==> config.mk <==
export PLATFORM = asap7
export DESIGN_NAME = systolic_feeder_flat
export DESIGN_NICKNAME = d
export VERILOG_FILES = /design/src/rtl/systolic_feeder_if.sv /design/src/rtl/systolic_feeder.sv /design/src/flat_wrapper.sv
export SDC_FILE = /design/constraint.sdc
export NUM_CORES = 1
export LEC_CHECK = 0
export BUFFER_PORTS_ARGS = -buffer_cell BUFx4_ASAP7_75t_R
export CORE_MARGIN = 1.2
export CORE_UTILIZATION = 35
export CORNER = TC
export DETAILED_ROUTE_END_ITERATION = 8
export GPL_TIMING_DRIVEN = 1
export SETUP_SLACK_MARGIN = 40.0
export SLEW_MARGIN = 15
export SYNTH_ARGS = -nofsm -noshare
export SYNTH_HDL_FRONTEND = slang
export SYNTH_SLANG_ARGS = --single-unit
==> constraint.sdc <==
# times in ps, capacitances in fF
create_clock -name clk -period 220 [get_ports clk]
set_input_delay 44 -clock clk [delete_from_list [all_inputs] [get_ports clk]]
set_output_delay 44 -clock clk [all_outputs]
set_load 5 [all_outputs]
==> src/rtl/systolic_feeder_if.sv <==
// systolic_feeder_if: operand load, sequence control and skewed PE stream bundle
interface systolic_feeder_if #(
    parameter int N = 2,
    parameter int WIDTH = 8
);
    localparam int AW = $clog2(N * N);
    logic                    load_en;
    logic                    load_sel;
    logic [AW-1:0]           load_addr;
    logic signed [WIDTH-1:0] load_data;
    logic                    start;
    logic                    busy;
    logic                    done;
    logic                    clear_out;
    logic                    a_valid;
    logic [N*WIDTH-1:0]      a_data;
    logic [N*WIDTH-1:0]      b_data;
    modport master (
        output load_en, load_sel, load_addr, load_data, start,
        input  busy, done, clear_out, a_valid, a_data, b_data
    );
    modport slave (
        input  load_en, load_sel, load_addr, load_data, start,
        output busy, done, clear_out, a_valid, a_data, b_data
    );
endinterface

==> src/rtl/systolic_feeder.sv <==
// systolic_feeder: holds an NxN operand pair and streams skewed rows/cols into a PE grid
module systolic_feeder #(
    parameter int N = 2,
    parameter int WIDTH = 8
) (
    input logic clk,
    input logic rst,
    systolic_feeder_if.slave bus
);
    localparam int AW = $clog2(N * N);
    localparam int CW = $clog2(2 * N);
    localparam logic [AW:0] CELLS = (AW + 1)'(N * N);
    typedef enum logic [2:0] {IDLE, CLEAR, FEED, DRAIN, DONE} state_t;
    state_t state, state_n;
    logic [CW-1:0] cnt, cnt_n;
    logic [N*N-1:0][WIDTH-1:0] a_mem, b_mem;
    logic [N-1:0][WIDTH-1:0] a_n, b_n;
    logic wr_ok;
    assign wr_ok = bus.load_en && (state == IDLE || state == DONE) && {1'b0, bus.load_addr} < CELLS;
    assign state_n = state == IDLE  ? (bus.start ? CLEAR : IDLE) :
                     state == CLEAR ? FEED :
                     state == FEED  ? (cnt == CW'(2 * N - 2) ? DRAIN : FEED) :
                     state == DRAIN ? (cnt == CW'(N - 2) ? DONE : DRAIN) : IDLE;
    assign cnt_n = (state_n == state && state != IDLE) ? cnt + 1'b1 : '0;
    // Outputs are registered from next-state values, so slice t uses the step it is entering.
    always_comb begin
        a_n = '0;
        b_n = '0;
        if (state_n == FEED)
            for (int i = 0; i < N; i++)
                for (int j = 0; j < N; j++)
                    if (int'(cnt_n) == i + j) begin
                        a_n[i] = a_mem[i*N+j];
                        b_n[j] = b_mem[i*N+j];
                    end
    end
    always_ff @(posedge clk) begin
        if (rst) begin
            state         <= IDLE;
            cnt           <= '0;
            a_mem         <= '0;
            b_mem         <= '0;
            bus.busy      <= 1'b0;
            bus.done      <= 1'b0;
            bus.clear_out <= 1'b0;
            bus.a_valid   <= 1'b0;
            bus.a_data    <= '0;
            bus.b_data    <= '0;
        end else begin
            state <= state_n;
            cnt   <= cnt_n;
            if (wr_ok && !bus.load_sel) a_mem[bus.load_addr] <= bus.load_data;
            if (wr_ok && bus.load_sel) b_mem[bus.load_addr] <= bus.load_data;
            bus.busy      <= state_n inside {CLEAR, FEED, DRAIN};
            bus.done      <= state_n == DONE;
            bus.clear_out <= state_n == CLEAR;
            bus.a_valid   <= state_n == FEED;
            bus.a_data    <= a_n;
            bus.b_data    <= b_n;
        end
    end
endmodule

==> src/flat_wrapper.sv <==
// flat-port wrapper written by rule: the top's interface ports become plain ports
module systolic_feeder_flat 
#(
    parameter int N = 2,
    parameter int WIDTH = 8
)
  (clk, rst, bus_load_en, bus_load_sel, bus_load_addr, bus_load_data, bus_start, bus_busy, bus_done, bus_clear_out, bus_a_valid, bus_a_data, bus_b_data);
  systolic_feeder_if #(.N(N), .WIDTH(WIDTH)) bus_i ();
  input logic clk;
  input logic rst;
  input wire logic [$bits(bus_i.load_en)-1:0] bus_load_en;
  input wire logic [$bits(bus_i.load_sel)-1:0] bus_load_sel;
  input wire logic [$bits(bus_i.load_addr)-1:0] bus_load_addr;
  input wire logic [$bits(bus_i.load_data)-1:0] bus_load_data;
  input wire logic [$bits(bus_i.start)-1:0] bus_start;
  output wire logic [$bits(bus_i.busy)-1:0] bus_busy;
  output wire logic [$bits(bus_i.done)-1:0] bus_done;
  output wire logic [$bits(bus_i.clear_out)-1:0] bus_clear_out;
  output wire logic [$bits(bus_i.a_valid)-1:0] bus_a_valid;
  output wire logic [$bits(bus_i.a_data)-1:0] bus_a_data;
  output wire logic [$bits(bus_i.b_data)-1:0] bus_b_data;
  assign bus_i.load_en = bus_load_en;
  assign bus_i.load_sel = bus_load_sel;
  assign bus_i.load_addr = bus_load_addr;
  assign bus_i.load_data = bus_load_data;
  assign bus_i.start = bus_start;
  assign bus_busy = bus_i.busy;
  assign bus_done = bus_i.done;
  assign bus_clear_out = bus_i.clear_out;
  assign bus_a_valid = bus_i.a_valid;
  assign bus_a_data = bus_i.a_data;
  assign bus_b_data = bus_i.b_data;
  systolic_feeder #(.N(N), .WIDTH(WIDTH)) u_core (.clk(clk), .rst(rst), .bus(bus_i));
endmodule
## Yosys cells after proc, flatten, opt, wreduce, memory -nomap -nowiden

Cells that the tools add are included.

| cells by class | value |
|---|---|
| multiplexer cells | 20 |
| order comparisons | 2 |
| $add $sub $neg | 1 |
| reductions and logical operators | 13 |
| equality and inequality tests | 12 |
| bitwise logic cells | 1 |

Operators by type and width:

| operator | number |
|---|---|
| 8-bit 2-to-1 mux | 9 |
| 32-bit bitwise mux | 2 |
| 8-bit demux with 2-bit select | 1 |
| 3-bit 2-to-1 mux | 5 |
| 3-bit by 2-bit == test with 1-bit output (second input constant) | 4 |
| 2-bit == test (second input constant) | 3 |
| 3-bit by 1-bit == test with 1-bit output (second input constant) | 2 |
| 3-bit == test (second input constant) | 2 |
| 3-bit nonzero test | 2 |
| 1-bit logical AND | 5 |
| 2-bit zero test | 2 |
| 3-bit == test | 1 |
| 3-bit zero test | 1 |
| 2-bit by 3-bit < comparator with 1-bit output (second input constant) | 1 |
| 2-bit by 1-bit adder with 2-bit output (second input constant) | 1 |
| 2-bit by 1-bit >= comparator with 1-bit output (second input constant) | 1 |
| 1-bit 2-to-1 mux | 2 |
| 2-bit 2-to-1 mux | 1 |
| 2-bit OR reduction | 1 |
| 1-bit zero test | 1 |
| 1-bit logical OR | 1 |
| 1-bit inverter | 1 |

| storage, ports and cells | value |
|---|---|
| register bits | 105 |

## Longest topological paths before layout

Gate-level depths: netlist of the first run.

| logic depth | value |
|---|---|
| depth in word-level cells | 12 |
| depth in mapped cells | 7 |

## Worst setup path after synthesis of the first run

Ideal clock, no wire load.

| path | value |
|---|---|
| path type | register -> register |
| start | reg u_core.cnt[1] |
| end | reg, netlist name u_core.bus.a_data[12] |
| data required time | 199.8 ps |
| slack | -22.1 ps |
| buffers on the path | 2 |
| data arrival time | 221.9 ps |
| cell stages (with the launch flop) | 7 |
| path through | DFFHQNx1 -> NAND2x1 -> OR3x1 -> BUFx3 -> BUFx3 -> OAI22x1 -> AND3x2 |

| on the way | value |
|---|---|
| longest elaborated chain between the ends | 12 |
| elaborated cells on any way between the ends | 19 |

RTL lines:

| what | RTL line | text |
|---|---|---|
| from (decl) | systolic_feeder.sv:15 | `logic [CW-1:0] cnt, cnt_n;` |
| from (signal assigned) | systolic_feeder.sv:51 | `cnt <= cnt_n;` |
| 2-bit zero test | systolic_feeder.sv:23 | `state == DRAIN ? (cnt == CW'(N - 2) ? DONE : DRAIN) : IDLE;` |
| 3-bit 2-to-1 mux (2 in series) | systolic_feeder.sv:23 |  |
| 3-bit 2-to-1 mux | systolic_feeder.sv:22 | `state == FEED ? (cnt == CW'(2 * N - 2) ? DRAIN : FEED) :` |
| 3-bit 2-to-1 mux | systolic_feeder.sv:21 | `state == CLEAR ? FEED :` |
| 3-bit 2-to-1 mux | systolic_feeder.sv:20 | `assign state_n = state == IDLE ? (bus.start ? CLEAR : IDLE) :` |
| 3-bit == test | systolic_feeder.sv:24 | `assign cnt_n = (state_n == state && state != IDLE) ? cnt + 1'b1 : '0;` |
| 1-bit logical AND | systolic_feeder.sv:24 |  |
| 2-bit 2-to-1 mux | systolic_feeder.sv:24 |  |
| 2-bit == test | systolic_feeder.sv:32 | `if (int'(cnt_n) == i + j) begin` |
| 8-bit 2-to-1 mux (2 in series) | systolic_feeder.sv:32 |  |

Several ways; a longest one is shown, not always the timed one.
A chain may end at the register's enable or synchronous reset.

## Worst setup path after layout of the first run

| path | value |
|---|---|
| start | reg u_core.state[0] |
| end | reg u_core.a_mem[28] in the netlist's numbering |

| on the way | value |
|---|---|
| longest elaborated chain between the ends | 4 |
| elaborated cells on any way between the ends | 5 |

RTL lines:

| what | RTL line | text |
|---|---|---|
| from (decl) | systolic_feeder.sv:14 | `state_t state, state_n;` |
| from (signal assigned) | systolic_feeder.sv:50 | `state <= state_n;` |
| 3-bit == test or 3-bit zero test (tied branches) | systolic_feeder.sv:19 | `assign wr_ok = bus.load_en && (state == IDLE \|\| state == DONE) && {1'b0, bus.load_addr} < CELLS;` |
| 1-bit logical OR (*) | systolic_feeder.sv:19 |  |
| 1-bit logical AND (*) | systolic_feeder.sv:19 |  |
| 1-bit logical AND (*) | systolic_feeder.sv:52 | `if (wr_ok && !bus.load_sel) a_mem[bus.load_addr] <= bus.load_data;` |
| to (signal, indexed assignment) | systolic_feeder.sv:52 |  |
| to (decl) | systolic_feeder.sv:16 | `logic [N*N-1:0][WIDTH-1:0] a_mem, b_mem;` |

Every way passes the cells marked *; elsewhere a longest branch is shown, timed or not.

==> results_dict.tcl, run 1 <==
set metrics [dict create \
    synth_top_area_cell "DFFHQNx1" \
    dp.cells 579 \
    critPathLaunch "u_core.state[0]$_SDFF_PP0_" \
    r2r_cells 6 \
    syn_area_um2 63.5 \
    setup_viol 99 \
    yosysTopAreaCellShare_pct 47.7 \
    cts_max_path_buffers 2 \
    port_buffers 50 \
    wl_um 1320 \
    critPathLaunchType "flop" \
    setup_tns_ps -1370 \
    synth_area_leaders "DFFHQNx1 48%, OA211x2 15%, NAND2x1 9.4%" \
    die_y_um 15.9 \
    power_mw 1.09 \
    syn_inst 446 \
    whs_ps 6.49 \
    fin_crit_ps 240 \
    ys_seq_elements 104 \
    die_w_um 15.9 \
    power.density_nw_per_um2 14200 \
    hold_class "in -> reg" \
    clock-sinks 104 \
    rows 49 \
    dp_slack_ps -15.5 \
    endpoint "u_core.a_mem[28]$_SDFFE_PP0P_" \
    cts_tree "done" \
    io-pin-count 51 \
    violations "setup timing" \
    place_area_um2 71.0 \
    nets 516 \
    critPathKind "reg -> reg" \
    cp_slowest_cell "DFFHQNx1" \
    vdd_ir_drop_max_uv 4020 \
    worst_path_largest_cell_delay_ps 68 \
    cap_violations 0 \
    grt_pass1_vias 3864 \
    drive_gt1_share_pct 42.4 \
    fin_cells 603 \
    final_hold_viol_count 0 \
    clk-insertion-delay-late_ps 67 \
    firstDrtPassIters 2 \
    path_cells "BUFx6f, NAND2x2, OR4x1, BUFx6f, NAND2x1, OA211x2" \
    clockRootBuffer "BUFx4" \
    drc 0 \
    postLayoutCoreUtil_pct 43.0 \
    start_util_pct 35.9 \
    slew_violations 0 \
    tightest_slew_ps 88.6 \
    place_congestion 0.539 \
    rrSetupSlack_ps -20 \
    rsz0062_at_grt "true" \
    drtIter0Drc 102 \
    track_usage_pct 6.54 \
    r2r-end "u_core.a_mem[28]$_SDFFE_PP0P_" \
    end_kind "flop" \
    avgViaCountPerCell 7.02 \
    clk_pin_slew_ps 30 \
    dpl.hpwl_um 790 \
    gr-total-overflow 0 \
    ant_nets 0 \
    syn_nets 461 \
    clock.fmax_mhz 4170 \
    numCtsBuffers 9 \
    final_area_um2 76.2 \
    antenna_cells 0 \
    r2r-start "u_core.state[0]$_SDFF_PP0_" \
    cp_data_arrival_time_ps 294 \
    layout_common_cells "104 x DFFHQNx1, 80 x OA211x2, 56 x BUFx6f" \
    ys_warn_count 1 \
    core_area_um2 177 \
    grt_max_degree 70 \
    fin_crit_sh_pct 109 \
    power_leakage_nw 81.4 \
    avgSynthCellArea_um2 0.142 \
    dieArea_um2 252 \
    outcome "finished with violations" \
    synth.distinct_cells 25 \
    layout_commonest_cell "DFFHQNx1" \
    path_max_fanout 8 \
    grt_pass1_wl_um 2030 \
    setup_slack_ps -19.7 \
    wl_per_cell_um 2.19 \
    skew_ps 4.53 \
    cp.required_ps 274 \
    syn2layout_area_growth_pct 20.0 \
    cp_common_cell "BUFx6f" \
    slew_headroom_pct 72.3 \
    vias 4232 \
    ys_seq_area_share_pct 47.7 \
    ctsHtreeMaxLevel 3 \
]
==> per-layer routing <==
metal	share of wire, %	up-vias	routed length, um	global-route usage [%]
M7	0	-	0	0
M6	0	0	0	0
M5	3.1	0	41	2.20
M4	8.6	38	114	1.77
M3	47	232	626	12.3
M2	41	2315	540	15.7
M1	-	1647	-	-
==> flip-flops by register name, indices dropped and copies added, names as in the netlist <==
| register | flops |
|---|---|
| u_core.a_mem | 32 |
| u_core.b_mem | 32 |
| u_core.bus.a_data | 16 |
| u_core.bus.a_valid | 1 |
| u_core.bus.b_data | 16 |
| u_core.bus.busy | 1 |
| u_core.bus.clear_out | 1 |
| u_core.cnt | 2 |
| u_core.state | 3 |
==> cells by family (layout without fill, tap and decap cells) <==
kind of cell | Yosys count | count (layout) | share of synthesized area, %
buffers and inverters | 101 | 160 | 11.6
flip-flops | 104 | 104 | 47.7
XOR/XNOR | 1 | 1 | 0.252
AND/OR/NAND/NOR | 123 | 123 | 17.6
AO/OA/AOI/OAI | 117 | 117 | 22.8
==> critical path, delay by kind of cell, from the launching register on <==
family	cells	cell delay [ps]
AND/OR/NAND/NOR	3	72
flip-flops	1	68
AO/OA/AOI/OAI	1	27
buffers and inverters	2	56
==> cell usage after synthesis <==
| master | n |
|---|---|
| AND2x2 | 3 |
| AND3x1 | 31 |
| AND3x2 | 1 |
| AND4x1 | 3 |
| AND5x1 | 2 |
| AO21x1 | 3 |
| AOI21x1 | 1 |
| BUFx12f | 4 |
| BUFx2 | 12 |
| BUFx3 | 13 |
| BUFx4f | 2 |
| BUFx6f | 10 |
| DFFHQNx1 | 104 |
| INVx1 | 59 |
| INVx2 | 1 |
| NAND2x1 | 68 |
| NAND2x2 | 1 |
| NAND3x1 | 1 |
| OA211x2 | 80 |
| OA21x2 | 1 |
| OAI22x1 | 32 |
| OR3x1 | 4 |
| OR4x1 | 6 |
| OR5x1 | 3 |
| XNOR2x2 | 1 |
==> worst min-delay path by stage <==
stage	start	endpoint	slack, ps	cells after the start
3_5_place_dp	u_core.b_mem[28]$_SDFFE_PP0P_	u_core.bus.b_data[12]$_SDFF_PP0_	70	2
2_1_floorplan	bus_start	u_core.bus.clear_out$_SDFF_PP0_	55	1
3_3_place_gp	u_core.b_mem[28]$_SDFFE_PP0P_	u_core.bus.b_data[12]$_SDFF_PP0_	70	2
6_report	bus_start	u_core.bus.clear_out$_SDFF_PP0_	6	2
4_1_cts	bus_start	u_core.bus.clear_out$_SDFF_PP0_	4	2
5_1_grt	bus_start	u_core.bus.clear_out$_SDFF_PP0_	0.9	2
==> where the power goes <==
group	total [mW]	switching (mW)	internal, mW
registers	0.592	0.0137	0.578
logic	0.137	0.0751	0.0620
clock network	0.357	0.179	0.178
total	1.09	0.268	0.818
==> what timing repair did <==
action | 4_1_cts | 5_1_grt
resized for setup | 84 | 10
pin swaps | 43 | 35
setup buffers | 1 | 0
setup endpoints to repair | 137 | 137
gates cloned | 7 | 1
hold buffers | 0 | 0
==> area by class of cell <==
type / instances / area [um^2]
fillers: 872 / 101
inverters: 60 / 2.73
repair buffers: 85 / 11.1
clock buffers: 15 / 2.07
well taps: 98 / 2.86
multi-input cells: 241 / 27.1
flip-flops and latches: 104 / 30.3
(Power assumes the default switching activity.)
==> run 2: changes to the inputs <==
RECOVER_POWER = 50   (was not set)
==> results_dict.tcl, run 2 (same netlist as run 1, synthesis figures left out) <==
set metrics [dict create \
    outcome "finished with violations" \
    violations "setup timing" \
    end_kind "flop" \
    dieArea_um2 252 \
    rows 49 \
    clockRootBuffer "BUFx4" \
    cp_data_arrival_time_ps 293 \
    skew_ps 4.53 \
    cts_tree "done" \
    clock.fmax_mhz 4190 \
    clk_pin_slew_ps 29 \
    rrSetupSlack_ps -19 \
    reg.largest.list "u_core.a_mem x32, u_core.b_mem x32" \
    clk-insertion-delay-late_ps 66 \
    rsz0062_at_grt "true" \
    path_max_fanout 8 \
    vias 4205 \
    grt_pass1_vias 3864 \
    nets 516 \
    wl_m3_um 628 \
    grt_max_degree 70 \
    fin_crit_ps 239 \
    syn2layout_area_growth_pct 18.1 \
    die_w_um 15.9 \
    start_util_pct 35.9 \
    setup_viol 99 \
    tightest_slew_ps 87.0 \
    grt_pass1_wl_um 2030 \
    wl_um 1320 \
    layout_commonest_cell "DFFHQNx1" \
    antenna_cells 0 \
    wl_m2_um 540 \
    die_y_um 15.9 \
    power_leakage_nw 77.2 \
    hold_class "in -> reg" \
    track_usage_pct 6.54 \
    place_congestion 0.539 \
    min_delay_worst_endpoint "u_core.bus.clear_out$_SDFF_PP0_" \
    power.density_nw_per_um2 14400 \
    wl_per_cell_um 2.19 \
    setup_slack_ps -18.7 \
    path_cells "BUFx6f, NAND2x2, OR4x1, BUFx6f, NAND2x1, OA211x2" \
    worst_path_largest_cell_delay_ps 68 \
    clock-sinks 104 \
    io-pin-count 51 \
    ant_nets 0 \
    cts_max_path_buffers 2 \
    r2r-start "u_core.state[0]$_SDFF_PP0_" \
    layout_common_cells "104 x DFFHQNx1, 80 x OA211x2, 55 x INVx1" \
    core_area_um2 177 \
    drive_gt1_share_pct 42.4 \
    setup_tns_ps -1355 \
    worstHoldStart "bus_start" \
    power_mw 1.08 \
    dp_slack_ps -15.5 \
    port_buffers 50 \
    vdd_ir_drop_max_uv 4020 \
    final_hold_viol_count 0 \
    critPathKind "reg -> reg" \
    ctsHtreeMaxLevel 3 \
    r2r_cells 6 \
    slew_violations 0 \
    slew_headroom_pct 72.8 \
    whs_path_depth 2 \
    drtIter0Drc 97 \
    cp_slowest_cell "DFFHQNx1" \
    r2r-end "u_core.a_mem[28]$_SDFFE_PP0P_" \
    cp_common_cell "BUFx6f" \
    drc 0 \
    firstDrtPassIters 3 \
    dpl.hpwl_um 790 \
    cap_violations 0 \
    avgViaCountPerCell 6.97 \
    m4WireLength_um 114 \
    critPathLaunchType "flop" \
    gr-total-overflow 0 \
    cp.required_ps 274 \
    numCtsBuffers 9 \
    fin_crit_sh_pct 109 \
]
## run 2: cell types whose count changed in the layout (fill, tap and decap cells not counted)
cell	change
BUFx6f	-16
BUFx2	+16
## run 2: worst max-delay path, delay by kind of cell (launching register included)
kind | cells | cell delay (ps)
buffers and inverters | 2 | 56
flip-flops | 1 | 68
AO/OA/AOI/OAI | 1 | 27
AND/OR/NAND/NOR | 3 | 71
## run 2: worst max-delay path by stage
stage / from / end / slack, ps / cells past startpoint
3_3_place_gp: u_core.cnt[1]$_SDFF_PP0_ / u_core.bus.b_data[5]$_SDFF_PP0_ / -14 / 6
5_1_grt: u_core.cnt[1]$_SDFF_PP0_ / u_core.bus.b_data[7]$_SDFF_PP0_ / -25 / 5
6_report: u_core.state[0]$_SDFF_PP0_ / u_core.a_mem[28]$_SDFFE_PP0P_ / -19 / 6
4_1_cts: u_core.state[0]$_SDFF_PP0_ / u_core.a_mem[3]$_SDFFE_PP0P_ / -17 / 6
2_1_floorplan: u_core.state[2]$_SDFF_PP0_ / u_core.bus.a_data[12]$_SDFF_PP0_ / -14 / 6
3_5_place_dp: u_core.state[0]$_SDFF_PP0_ / u_core.a_mem[3]$_SDFFE_PP0P_ / -16 / 6
## run 2: through the flow
stage	utilization (%)	instance area, um^2	hold slack, ps	std cells
after CTS	42.7	75.6	3.85	602
after global placement	40.1	71.0	70.3	579
final	42.4	75.1	6.45	603
after global routing	42.4	75.1	0.913	603
after detailed placement	40.1	71.0	70.3	579
after floorplan	-	65.9	54.5	446
## run 2: routing by layer
layer,GRT usage [%],vias up,part of all wire (%)
M3,12.3,238,48
M7,0,-,0
M1,-,1647,-
M4,1.77,40,8.6
M2,15.7,2280,41
M5,2.20,0,2.9
M6,0,0,0
## run 2: final cells by class
class / count / area (um^2)
clock buffers: 15 / 2.07
fillers: 879 / 102
inverters: 60 / 2.73
multi-input cells: 241 / 27.1
flip-flops and latches: 104 / 30.3
well taps: 98 / 2.86
repair buffers: 85 / 9.97
## run 2: where the power goes
| group | switching (mW) | leakage (nW) | internal [mW] |
|---|---|---|---|
| combinational | 0.0747 | 51.5 | 0.0609 |
| sequential | 0.0137 | 22.9 | 0.578 |
| clock | 0.178 | 2.75 | 0.178 |
| total | 0.267 | 77.2 | 0.817 |
## run 2: timing repair
| action | 4_1_cts | 5_1_grt |
|---|---|---|
| cloned | 7 | 1 |
| hold buffers | 0 | 0 |
| setup buffers | 1 | 0 |
| gates resized for setup | 84 | 10 |
| endpoints found under the setup margin | 137 | 137 |
| pin swaps | 43 | 35 |
